==> src/rtl/cpu_pkg.sv <==
// cpu_pkg
//   Shared definitions for the memory self-check hardware.
//   - chk_state_t : sort checker FSM states
//   - WORD_BYTES  : byte stride between consecutive array elements
//   - DATA_W      : memory word / address width
package cpu_pkg;

  typedef enum logic [1:0] {
    IDLE,
    FETCH,
    DRAIN,
    FINISH
  } chk_state_t;

  localparam int WORD_BYTES = 4;
  localparam int DATA_W     = 32;

endpackage

==> src/rtl/sort_checker_order_cmp.sv <==
// order_cmp
//   Combinational ordering check between two consecutive array elements.
//   Parameters:
//   - STRICT : 1 = equal neighbours are a violation, 0 = they are allowed
//   - SIGNED : 1 = two's-complement compare, 0 = unsigned compare
//   Ports:
//   - prev : element k-1
//   - cur  : element k
//   - viol : cur is out of order with respect to prev
module order_cmp
  import cpu_pkg::*;
#(
  parameter bit STRICT = 1'b1,
  parameter bit SIGNED = 1'b0
) (
  input  logic [DATA_W-1:0] prev,
  input  logic [DATA_W-1:0] cur,
  output logic              viol
);

  logic less;
  logic equal;

  always_comb begin
    less  = 1'b0;
    equal = (cur == prev);
    if (SIGNED) begin
      less = ($signed(cur) < $signed(prev));
    end else begin
      less = (cur < prev);
    end
    viol = STRICT ? (less || equal) : less;
  end

endmodule

==> config.mk <==
export PLATFORM = ihp-sg13g2
export DESIGN_NAME = order_cmp
export DESIGN_NICKNAME = d
export VERILOG_FILES = /design/src/rtl/cpu_pkg.sv /design/src/rtl/sort_checker_order_cmp.sv
export SDC_FILE = /design/constraint.sdc
export NUM_CORES = 1
export LEC_CHECK = 0
export BUFFER_PORTS_ARGS = -buffer_cell sg13g2_buf_2
export CAP_MARGIN = 10
export CORE_AREA = 22 22 85 88
export DETAILED_ROUTE_END_ITERATION = 6
export DIE_AREA = 0 0 107 110
export GPL_TIMING_DRIVEN = 1
export PLACE_DENSITY = 0.7
export SETUP_SLACK_MARGIN = 0.15
export SYNTH_ARGS = -nofsm -noshare
export SYNTH_HDL_FRONTEND = slang
export SYNTH_SLANG_ARGS = --single-unit
==> constraint.sdc <==
create_clock -name vclk -period 1.4
set_input_delay 0.21 -clock vclk [all_inputs]
set_output_delay 0.21 -clock vclk [all_outputs]
set_load 0.005 [all_outputs]
==> results.sh, run 1 <==
export IMPL_worst_ep_arrival_time_ns=1.09
export IMPL_start_util=0.312
export IMPL_viasPerCell=4.97
export IMPL_via_count=993
export IMPL_p_switching_mw=0.0847
export IMPL_period_minus_slack_ns=1.30
export IMPL_first_pass_iters=3
export IMPL_critPathSlowestCell="or3_1"
export IMPL_tap_cells=0
export IMPL_hold_path_depth=6
export IMPL_yosysSeqAreaShare=0
export IMPL_post_drt_wl_per_cell_um=20.1
export IMPL_die_h_um=110
export IMPL_cp_start_kind="input pin"
export IMPL_period_share=0.927
export IMPL_setup_viol=0
export IMPL_drv_fanout=0
export IMPL_ir_drop_mv=0.501
export IMPL_syn_cell_area_sq_um=1260
export IMPL_p_comb_frac=1.000
export IMPL_yosysWarnings=0
export IMPL_post_route_util=0.536
export IMPL_io_buffers=65
export IMPL_swShare=0.377
export IMPL_crit_chain="buf_2, xnor2_1, nand4_1, or3_1, nor2b_2, nor2b_2, or4_1, a21oi_2, buf_2"
export IMPL_worst_slew_pin_transition_ns=0.160
export IMPL_routed_wl_um=4020
export IMPL_layout_commonest_cell="buf_2"
export IMPL_synthCells=126
export IMPL_nFlopsAndLatches=0
export IMPL_path_max_fanout=2
export IMPL_tns_ns=0
export IMPL_regArea_sq_um=0
export IMPL_fmaxAchievable_ghz=0.770
export IMPL_p_int_mw=0.140
export IMPL_die_area_sq_um=11800
export IMPL_io_pin_count=65
export IMPL_most_common_layout_cells="buf_2 (55), nor2b_1 (17), nand2b_1 (13), inv_1 (13), o21ai_1 (12)"
export IMPL_layout_nets=266
export IMPL_syn_to_final_growth_pct=71.8
export IMPL_fill_cells=261
export IMPL_required_ns=1.19
export IMPL_antenna_found_initial=0
export IMPL_syn_nets=190
export IMPL_drtAntennaViolNets=0
export IMPL_p_leak_nw=130
export IMPL_relSlewSlack=0.936
export IMPL_grt_max_degree=5
export IMPL_slowest_delay_ns=0.20
export IMPL_grt_pass1_wl_um=6360
export IMPL_rows=17
export IMPL_layout_drive_gt1_share=0.380
export IMPL_ys_types=23
export IMPL_min_from="cur[15]"
export IMPL_totalPowerFinal_mw=0.224
export IMPL_drc=0
export IMPL_slew_viol_final=0
export IMPL_powerDensity_nw_per_um2=104
export IMPL_startpoint="prev[15]"
export IMPL_rsz0062_at_grt="yes"
export IMPL_pg_seq_mw=0
export IMPL_hold_violations=0
export IMPL_seqPwrFrac=0
export IMPL_hpwlAfterDp_um=3560
export IMPL_grt_use_total=0.0475
export IMPL_drt_iter0_markers=21
export IMPL_crit_path_end_kind="primary output"
export IMPL_path_class="input pin to primary output"
export IMPL_gp_congestion=0.547
export IMPL_first_global_vias=1120
export IMPL_ctsHoldBuffers=0
export IMPL_comb_cell_power_mw=0.224
export IMPL_postSynthAreaPerCell_sq_um=10.0
export IMPL_insertedDiodeCount=0
export IMPL_hold_path_class="input pin to primary output"
export IMPL_top_power_group="combinational cells"
export IMPL_core_area_sq_um=4040
export IMPL_clkbuf_count=0
export IMPL_grt_overflow=0
export IMPL_status="finished, final reports clean"
export IMPL_die_w_um=107
export IMPL_max_cap_violations=0
-- worst paths after layout --
check	slack [ns]	end
worst max-delay path	0.10	viol
worst min-delay path	0.76	viol
-- repair_timing --
item                                    CTS  global route
endpoints found under the setup margin    1             1
resized for setup                        16             2
endpoints found under the hold margin     0             0
setup buffers                             7             1
pin swaps                                15             6
-- cells in the mapped netlist --
| cell | count | area [sq um] |
|---|---|---|
| and3_1 | 1 | 12.7 |
| a21o_1 | 4 | 50.8 |
| nand2_1 | 6 | 43.5 |
| a221oi_1 | 3 | 43.5 |
| nor3_1 | 1 | 9.07 |
| nor4_1 | 5 | 54.4 |
| inv_1 | 13 | 70.8 |
| nor2b_2 | 3 | 38.1 |
| nand4_1 | 2 | 21.8 |
| nand2b_1 | 13 | 118 |
| xor2_1 | 9 | 131 |
| nor2_1 | 6 | 43.5 |
| nor4_2 | 1 | 21.8 |
| nor2b_1 | 18 | 163 |
| nand3_1 | 5 | 45.4 |
| xnor2_1 | 7 | 102 |
| a21oi_2 | 1 | 14.5 |
| a21oi_1 | 11 | 99.8 |
| o21ai_1 | 12 | 109 |
| or3_1 | 1 | 12.7 |
| or4_1 | 2 | 29.0 |
| a22oi_1 | 1 | 10.8 |
| nor3_2 | 1 | 16.3 |
-- power groups by stage --
stage          clock network, mW  registers [mW]  logic (mW)
2_1_floorplan                  0               0      0.0963
3_3_place_gp                   0               0       0.185
3_5_place_dp                   0               0       0.187
4_1_cts                        0               0       0.218
5_1_grt                        0               0       0.247
-- worst max-delay path, delay by kind of cell --
kind / cells / cell delay, ns
simple gates: 5 / 0.59
buf+inv: 2 / 0.16
xor+xnor: 1 / 0.08
compound gates: 1 / 0.05
-- cell families (layout without fill, tap and decap cells) --
kind of cell           count (synthesis)  count (layout)  share of synthesized area
AO/OA/AOI/OAI                         32              32                      0.260
buffers and inverters                 13              87                     0.0561
AND/OR/NAND/NOR                       65              65                      0.499
XOR/XNOR                              16              16                      0.184
-- layout make-up --
| class | count | area, sq um | area share |
|---|---|---|---|
| inverter | 13 | 70.8 | 0.0327 |
| multi-input combinational | 113 | 1230 | 0.568 |
| timing repair buffer | 74 | 865 | 0.399 |
-- layer usage --
layer	vias up	wire (um)	share of wire	GRT usage
Metal1	585	-	-	-
Metal2	406	2270	0.57	0.118
Metal3	2	1730	0.43	0.0768
Metal4	0	13	0.0032	0
Metal5	-	0	0	0
-- through the flow --
step	setup WS, ns	cell area [sq um]	std cells	hold slack (ns)
CTS	0.122	2120	199	0.772
floorplan	0.299	1260	126	0.582
finish	0.102	2170	200	0.760
global placement	0.0877	1860	192	0.770
detailed placement	0.0635	1860	192	0.773
global route	0.0352	2170	200	0.800
Power figures use the tool's default switching activity.
==> run 2: changes to the inputs <==
==> constraint.sdc (replaced) <==
create_clock -name vclk -period 1.4
set_input_delay 0.21 -clock vclk [all_inputs]
set_output_delay 0.21 -clock vclk [all_outputs]
set_load 0.05 [all_outputs]
==> run 2 against run 1 <==
First-iteration DRC count grew 14%. Setup slack got worse by 0.012 ns. Via count increased by 0.60%. Highest routed layer unchanged.
==> results.sh, run 2 (same netlist as run 1, synthesis figures left out) <==
export IMPL_status="finished, final reports clean"
export IMPL_crit_path_end_kind="primary output"
export IMPL_fill_cells=257
export IMPL_routed_wl_um=4040
export IMPL_layout_commonest_cell="buf_2"
export IMPL_comb_cell_power_mw=0.241
export IMPL_setup_slack_ns=0.0901
export IMPL_core_area_sq_um=4040
export IMPL_p_comb_frac=1.000
export IMPL_worst_slew_pin_transition_ns=0.203
export IMPL_p_leak_nw=127
export IMPL_critPathSlowestCell="or3_1"
export IMPL_worst_ep_arrival_time_ns=1.10
export IMPL_hold_path_depth=6
export IMPL_ir_drop_mv=1.01
export IMPL_first_global_vias=1069
export IMPL_most_common_layout_cells="buf_2 (54), nor2b_1 (17), nand2b_1 (13), inv_1 (13), o21ai_1 (12)"
export IMPL_dp_worst_setup_slack_ns=0.00410
export IMPL_top_power_group="combinational cells"
export IMPL_grt_use_total=0.0450
export IMPL_rsz0062_at_grt="yes"
export IMPL_max_cap_violations=0
export IMPL_dpl_instance_area_sq_um=1880
export IMPL_period_minus_slack_ns=1.31
export IMPL_p_int_mw=0.149
export IMPL_grt_pass1_wl_um=6000
export IMPL_seqPwrFrac=0
export IMPL_layoutNonFillerInstCount=202
export IMPL_required_ns=1.19
export IMPL_drt_iter0_markers=24
export IMPL_crit_chain="buf_16, xnor2_1, nand4_1, or3_1, nor2b_2, nor2b_2, or4_1, a21oi_2, buf_8"
export IMPL_path_max_fanout=2
export IMPL_pg_seq_mw=0
export IMPL_drtAntennaViolNets=0
export IMPL_swShare=0.378
export IMPL_drv_fanout=0
export IMPL_slowest_delay_ns=0.20
export IMPL_placed_cells=195
export IMPL_antenna_found_initial=0
export IMPL_slew_viol_final=0
export IMPL_tap_cells=0
export IMPL_clkbuf_count=0
export IMPL_p_switching_mw=0.0911
export IMPL_die_h_um=110
export IMPL_viasPerCell=4.95
export IMPL_crit_top_cell="nor2b_2"
export IMPL_min_from="prev[31]"
export IMPL_relSlewSlack=0.919
export IMPL_drc=0
export IMPL_powerDensity_nw_per_um2=107
export IMPL_io_pin_count=65
export IMPL_period_share=0.936
export IMPL_die_area_sq_um=11800
export IMPL_hold_path_class="input pin to primary output"
export IMPL_insertedDiodeCount=0
export IMPL_post_drt_wl_per_cell_um=20.0
export IMPL_tns_ns=0
export IMPL_hold_violations=0
export IMPL_final_area_sq_um=2240
export IMPL_min_to="viol"
export IMPL_multi_input_area_sq_um=1230
export IMPL_regArea_sq_um=0
export IMPL_rows=17
export IMPL_io_buffers=65
export IMPL_gp_congestion=0.547
export IMPL_die_w_um=107
export IMPL_syn_to_final_growth_pct=77.6
export IMPL_cp_start_kind="input pin"
export IMPL_layout_drive_gt1_share=0.381
export IMPL_grt_max_degree=5
export IMPL_path_class="input pin to primary output"
export IMPL_fmaxAchievable_ghz=0.763
export IMPL_setup_viol=0
export IMPL_hpwlAfterDp_um=3580
export IMPL_grt_overflow=0
export IMPL_nFlopsAndLatches=0
export IMPL_layout_nets=268
export IMPL_first_pass_iters=4
export IMPL_start_util=0.312
export IMPL_via_count=999
run 2: cell type report:
class,instances,area share
timing repair buffer,76,0.419
inverter,13,0.0316
multi-input combinational,113,0.549
run 2: power groups by stage:
stage	Sequential, mW	Clock (mW)	Combinational (mW)
after global placement	0	0	0.193
after CTS	0	0	0.223
after floorplan	0	0	0.102
after detailed placement	0	0	0.195
after global routing	0	0	0.262
run 2: repair_timing:
action	CTS	global route
hold buffers	0	0
hold endpoints to repair	0	0
setup buffers	4	3
pin swaps	13	8
setup endpoints to repair	1	1
gates resized for setup	15	8
run 2: worst max-delay path by stage:
stage,from,endpoint,slack (ns),cells past startpoint
2_1_floorplan,prev[7],viol,0.20,7
3_3_place_gp,cur[19],viol,0.002,9
3_5_place_dp,cur[31],viol,0.004,9
4_1_cts,cur[22],viol,0.08,8
5_1_grt,prev[7],viol,-0.006,10
6_report,prev[13],viol,0.09,9
run 2: worst max-delay path, delay by kind of cell:
kind	cells	cell delay (ns)
AOI/OAI and AO/OA	1	0.06
xor gates and xnor gates	1	0.08
buffers and inverters	2	0.16
and+or+nand+nor	5	0.59
run 2: per-layer routing:
| metal | routed length, um | up-vias | track usage |
|---|---|---|---|
| Metal3 | 1790 | 2 | 0.0758 |
| Metal4 | 7 | 0 | 0 |
| Metal1 | - | 586 | - |
| Metal5 | 0 | - | 0 |
| Metal2 | 2240 | 411 | 0.107 |
run 2: metrics by stage:
stage / utilization / hold slack (ns) / total power [mW]
after floorplan: - / 0.641 / 0.102
after global placement: 0.465 / 0.828 / 0.193
after detailed placement: 0.465 / 0.826 / 0.195
after CTS: 0.517 / 0.787 / 0.223
final: 0.554 / 0.777 / 0.241
after global routing: 0.554 / 0.821 / 0.262
==> run 3: changes to the inputs <==
==> constraint.sdc (replaced) <==
create_clock -name vclk -period 1.3
set_input_delay 0.195 -clock vclk [all_inputs]
set_output_delay 0.195 -clock vclk [all_outputs]
set_load 0.05 [all_outputs]
==> run 3 against run 2 <==
Sequential cell count unchanged. Sequential share of layout area unchanged. Worst hold slack worse by 0.035 ns. Count of clock-buffer cells in the layout unchanged. Via count down 3.1%. Highest routed layer unchanged. Combinational power down 5%. Global-route usage down 0.072 points. Non-clock buffer count up 9. Die area unchanged.
==> results.sh, run 3 (same netlist as run 1, synthesis figures left out) <==
export IMPL_start_util=0.312
export IMPL_grt_overflow=0
export IMPL_drtAntennaViolNets=0
export IMPL_hold_path_class="input pin to primary output"
export IMPL_first_global_vias=1052
export IMPL_via_count=968
export IMPL_io_pin_count=65
export IMPL_setup_viol=0
export IMPL_ir_drop_mv=0.512
export IMPL_p_switching_mw=0.0975
export IMPL_final_area_sq_um=2050
export IMPL_p_leak_nw=131
export IMPL_grt_use_total=0.0443
export IMPL_dpl_instance_area_sq_um=2000
export IMPL_p_int_mw=0.132
export IMPL_slew_viol_final=0
export IMPL_core_area_sq_um=4040
export IMPL_routed_wl_um=3990
export IMPL_crit_path_end_kind="primary output"
export IMPL_status="finished, final reports clean"
export IMPL_layout_commonest_cell="buf_2"
export IMPL_totalPowerFinal_mw=0.229
export IMPL_drv_fanout=0
export IMPL_hold_violations=0
export IMPL_swShare=0.425
export IMPL_nFlopsAndLatches=0
export IMPL_critPathSlowestCell="or3_1"
export IMPL_slowest_delay_ns=0.18
export IMPL_layout_nets=277
export IMPL_post_drt_wl_per_cell_um=18.9
export IMPL_syn_to_final_growth_pct=62.6
export IMPL_insertedDiodeCount=0
export IMPL_die_h_um=110
export IMPL_max_cap_violations=0
export IMPL_path_class="input pin to primary output"
export IMPL_drc=0
export IMPL_pg_seq_mw=0
export IMPL_powerDensity_nw_per_um2=112
export IMPL_grt_max_degree=5
export IMPL_required_ns=1.11
export IMPL_die_area_sq_um=11800
export IMPL_seqPwrFrac=0
export IMPL_period_share=0.990
export IMPL_placed_cells=210
export IMPL_viasPerCell=4.59
export IMPL_drt_iter0_markers=18
export IMPL_rows=17
export IMPL_fmaxAchievable_ghz=0.777
export IMPL_worst_ep_arrival_time_ns=1.09
export IMPL_regArea_sq_um=0
export IMPL_grt_pass1_wl_um=5910
export IMPL_crit_chain="buf_2, xnor2_1, nand4_1, or3_1, nor2b_2, nor2b_2, or4_1, a21oi_2, buf_8"
export IMPL_hpwlAfterDp_um=3730
export IMPL_relSlewSlack=0.929
export IMPL_top_power_group="combinational cells"
export IMPL_p_comb_frac=1.000
export IMPL_crit_top_cell="nor2b_2"
export IMPL_period_minus_slack_ns=1.29
export IMPL_io_buffers=65
export IMPL_path_max_fanout=2
export IMPL_clkbuf_count=0
export IMPL_ctsHoldBuffers=0
export IMPL_comb_cell_power_mw=0.229
export IMPL_worst_slew_pin_transition_ns=0.179
export IMPL_rsz0062_at_grt="yes"
export IMPL_layoutNonFillerInstCount=211
export IMPL_die_w_um=107
export IMPL_gp_congestion=0.538
export IMPL_first_pass_iters=4
export IMPL_tap_cells=0
export IMPL_layout_drive_gt1_share=0.351
export IMPL_cp_start_kind="input pin"
export IMPL_antenna_found_initial=0
export IMPL_most_common_layout_cells="buf_2 (63), buf_1 (20), nor2b_1 (18), nand2b_1 (13), inv_1 (13)"
## run 3: worst max-delay path, delay by kind of cell
kind | cells | cell delay, ns
xor gates and xnor gates | 1 | 0.09
buffers and inverters | 2 | 0.16
and+or+nand+nor | 5 | 0.58
AOI/OAI and AO/OA | 1 | 0.07
## run 3: path summary, 6_finish.rpt
path,end,depth (start not counted),slack [ns],start
setup / recovery,viol,9,0.01,cur[13]
hold / removal,viol,6,0.74,prev[31]
## run 3: area by class of cell
class | instances | area (sq um)
timing repair buffer | 85 | 764
fill | 286 | 1990
multi-input combinational | 113 | 1220
inverter | 13 | 70.8
## run 3: layer usage
layer	wire [um]	part of all wire	track usage	up-vias
Metal1	-	-	-	604
Metal2	2410	0.60	0.118	362
Metal3	1580	0.39	0.0653	2
Metal4	8	0.0020	0	0
Metal5	0	0	0	-
## run 3: stage by stage
| stage | hold slack [ns] | utilization | setup TNS (ns) | setup slack (ns) |
|---|---|---|---|---|
| after floorplan | 0.611 | - | 0 | 0.140 |
| after global placement | 0.785 | 0.495 | -0.0362 | -0.0362 |
| final | 0.742 | 0.507 | 0 | 0.0135 |
| after global routing | 0.767 | 0.507 | -0.0905 | -0.0905 |
| after CTS | 0.746 | 0.501 | 0 | 0.0186 |
| after detailed placement | 0.785 | 0.495 | -0.0405 | -0.0405 |
## run 3: what timing repair did
action                                  CTS  global route
resized for setup                         3             2
endpoints found under the setup margin    1             1
pin swaps                                 4             1
setup buffers                             1             0
## run 3: power by group through the flow
| stage | logic [mW] | clock network, mW | registers (mW) |
|---|---|---|---|
| 2_1_floorplan | 0.111 | 0 | 0 |
| 3_3_place_gp | 0.216 | 0 | 0 |
| 3_5_place_dp | 0.220 | 0 | 0 |
| 4_1_cts | 0.227 | 0 | 0 |
| 5_1_grt | 0.252 | 0 | 0 |
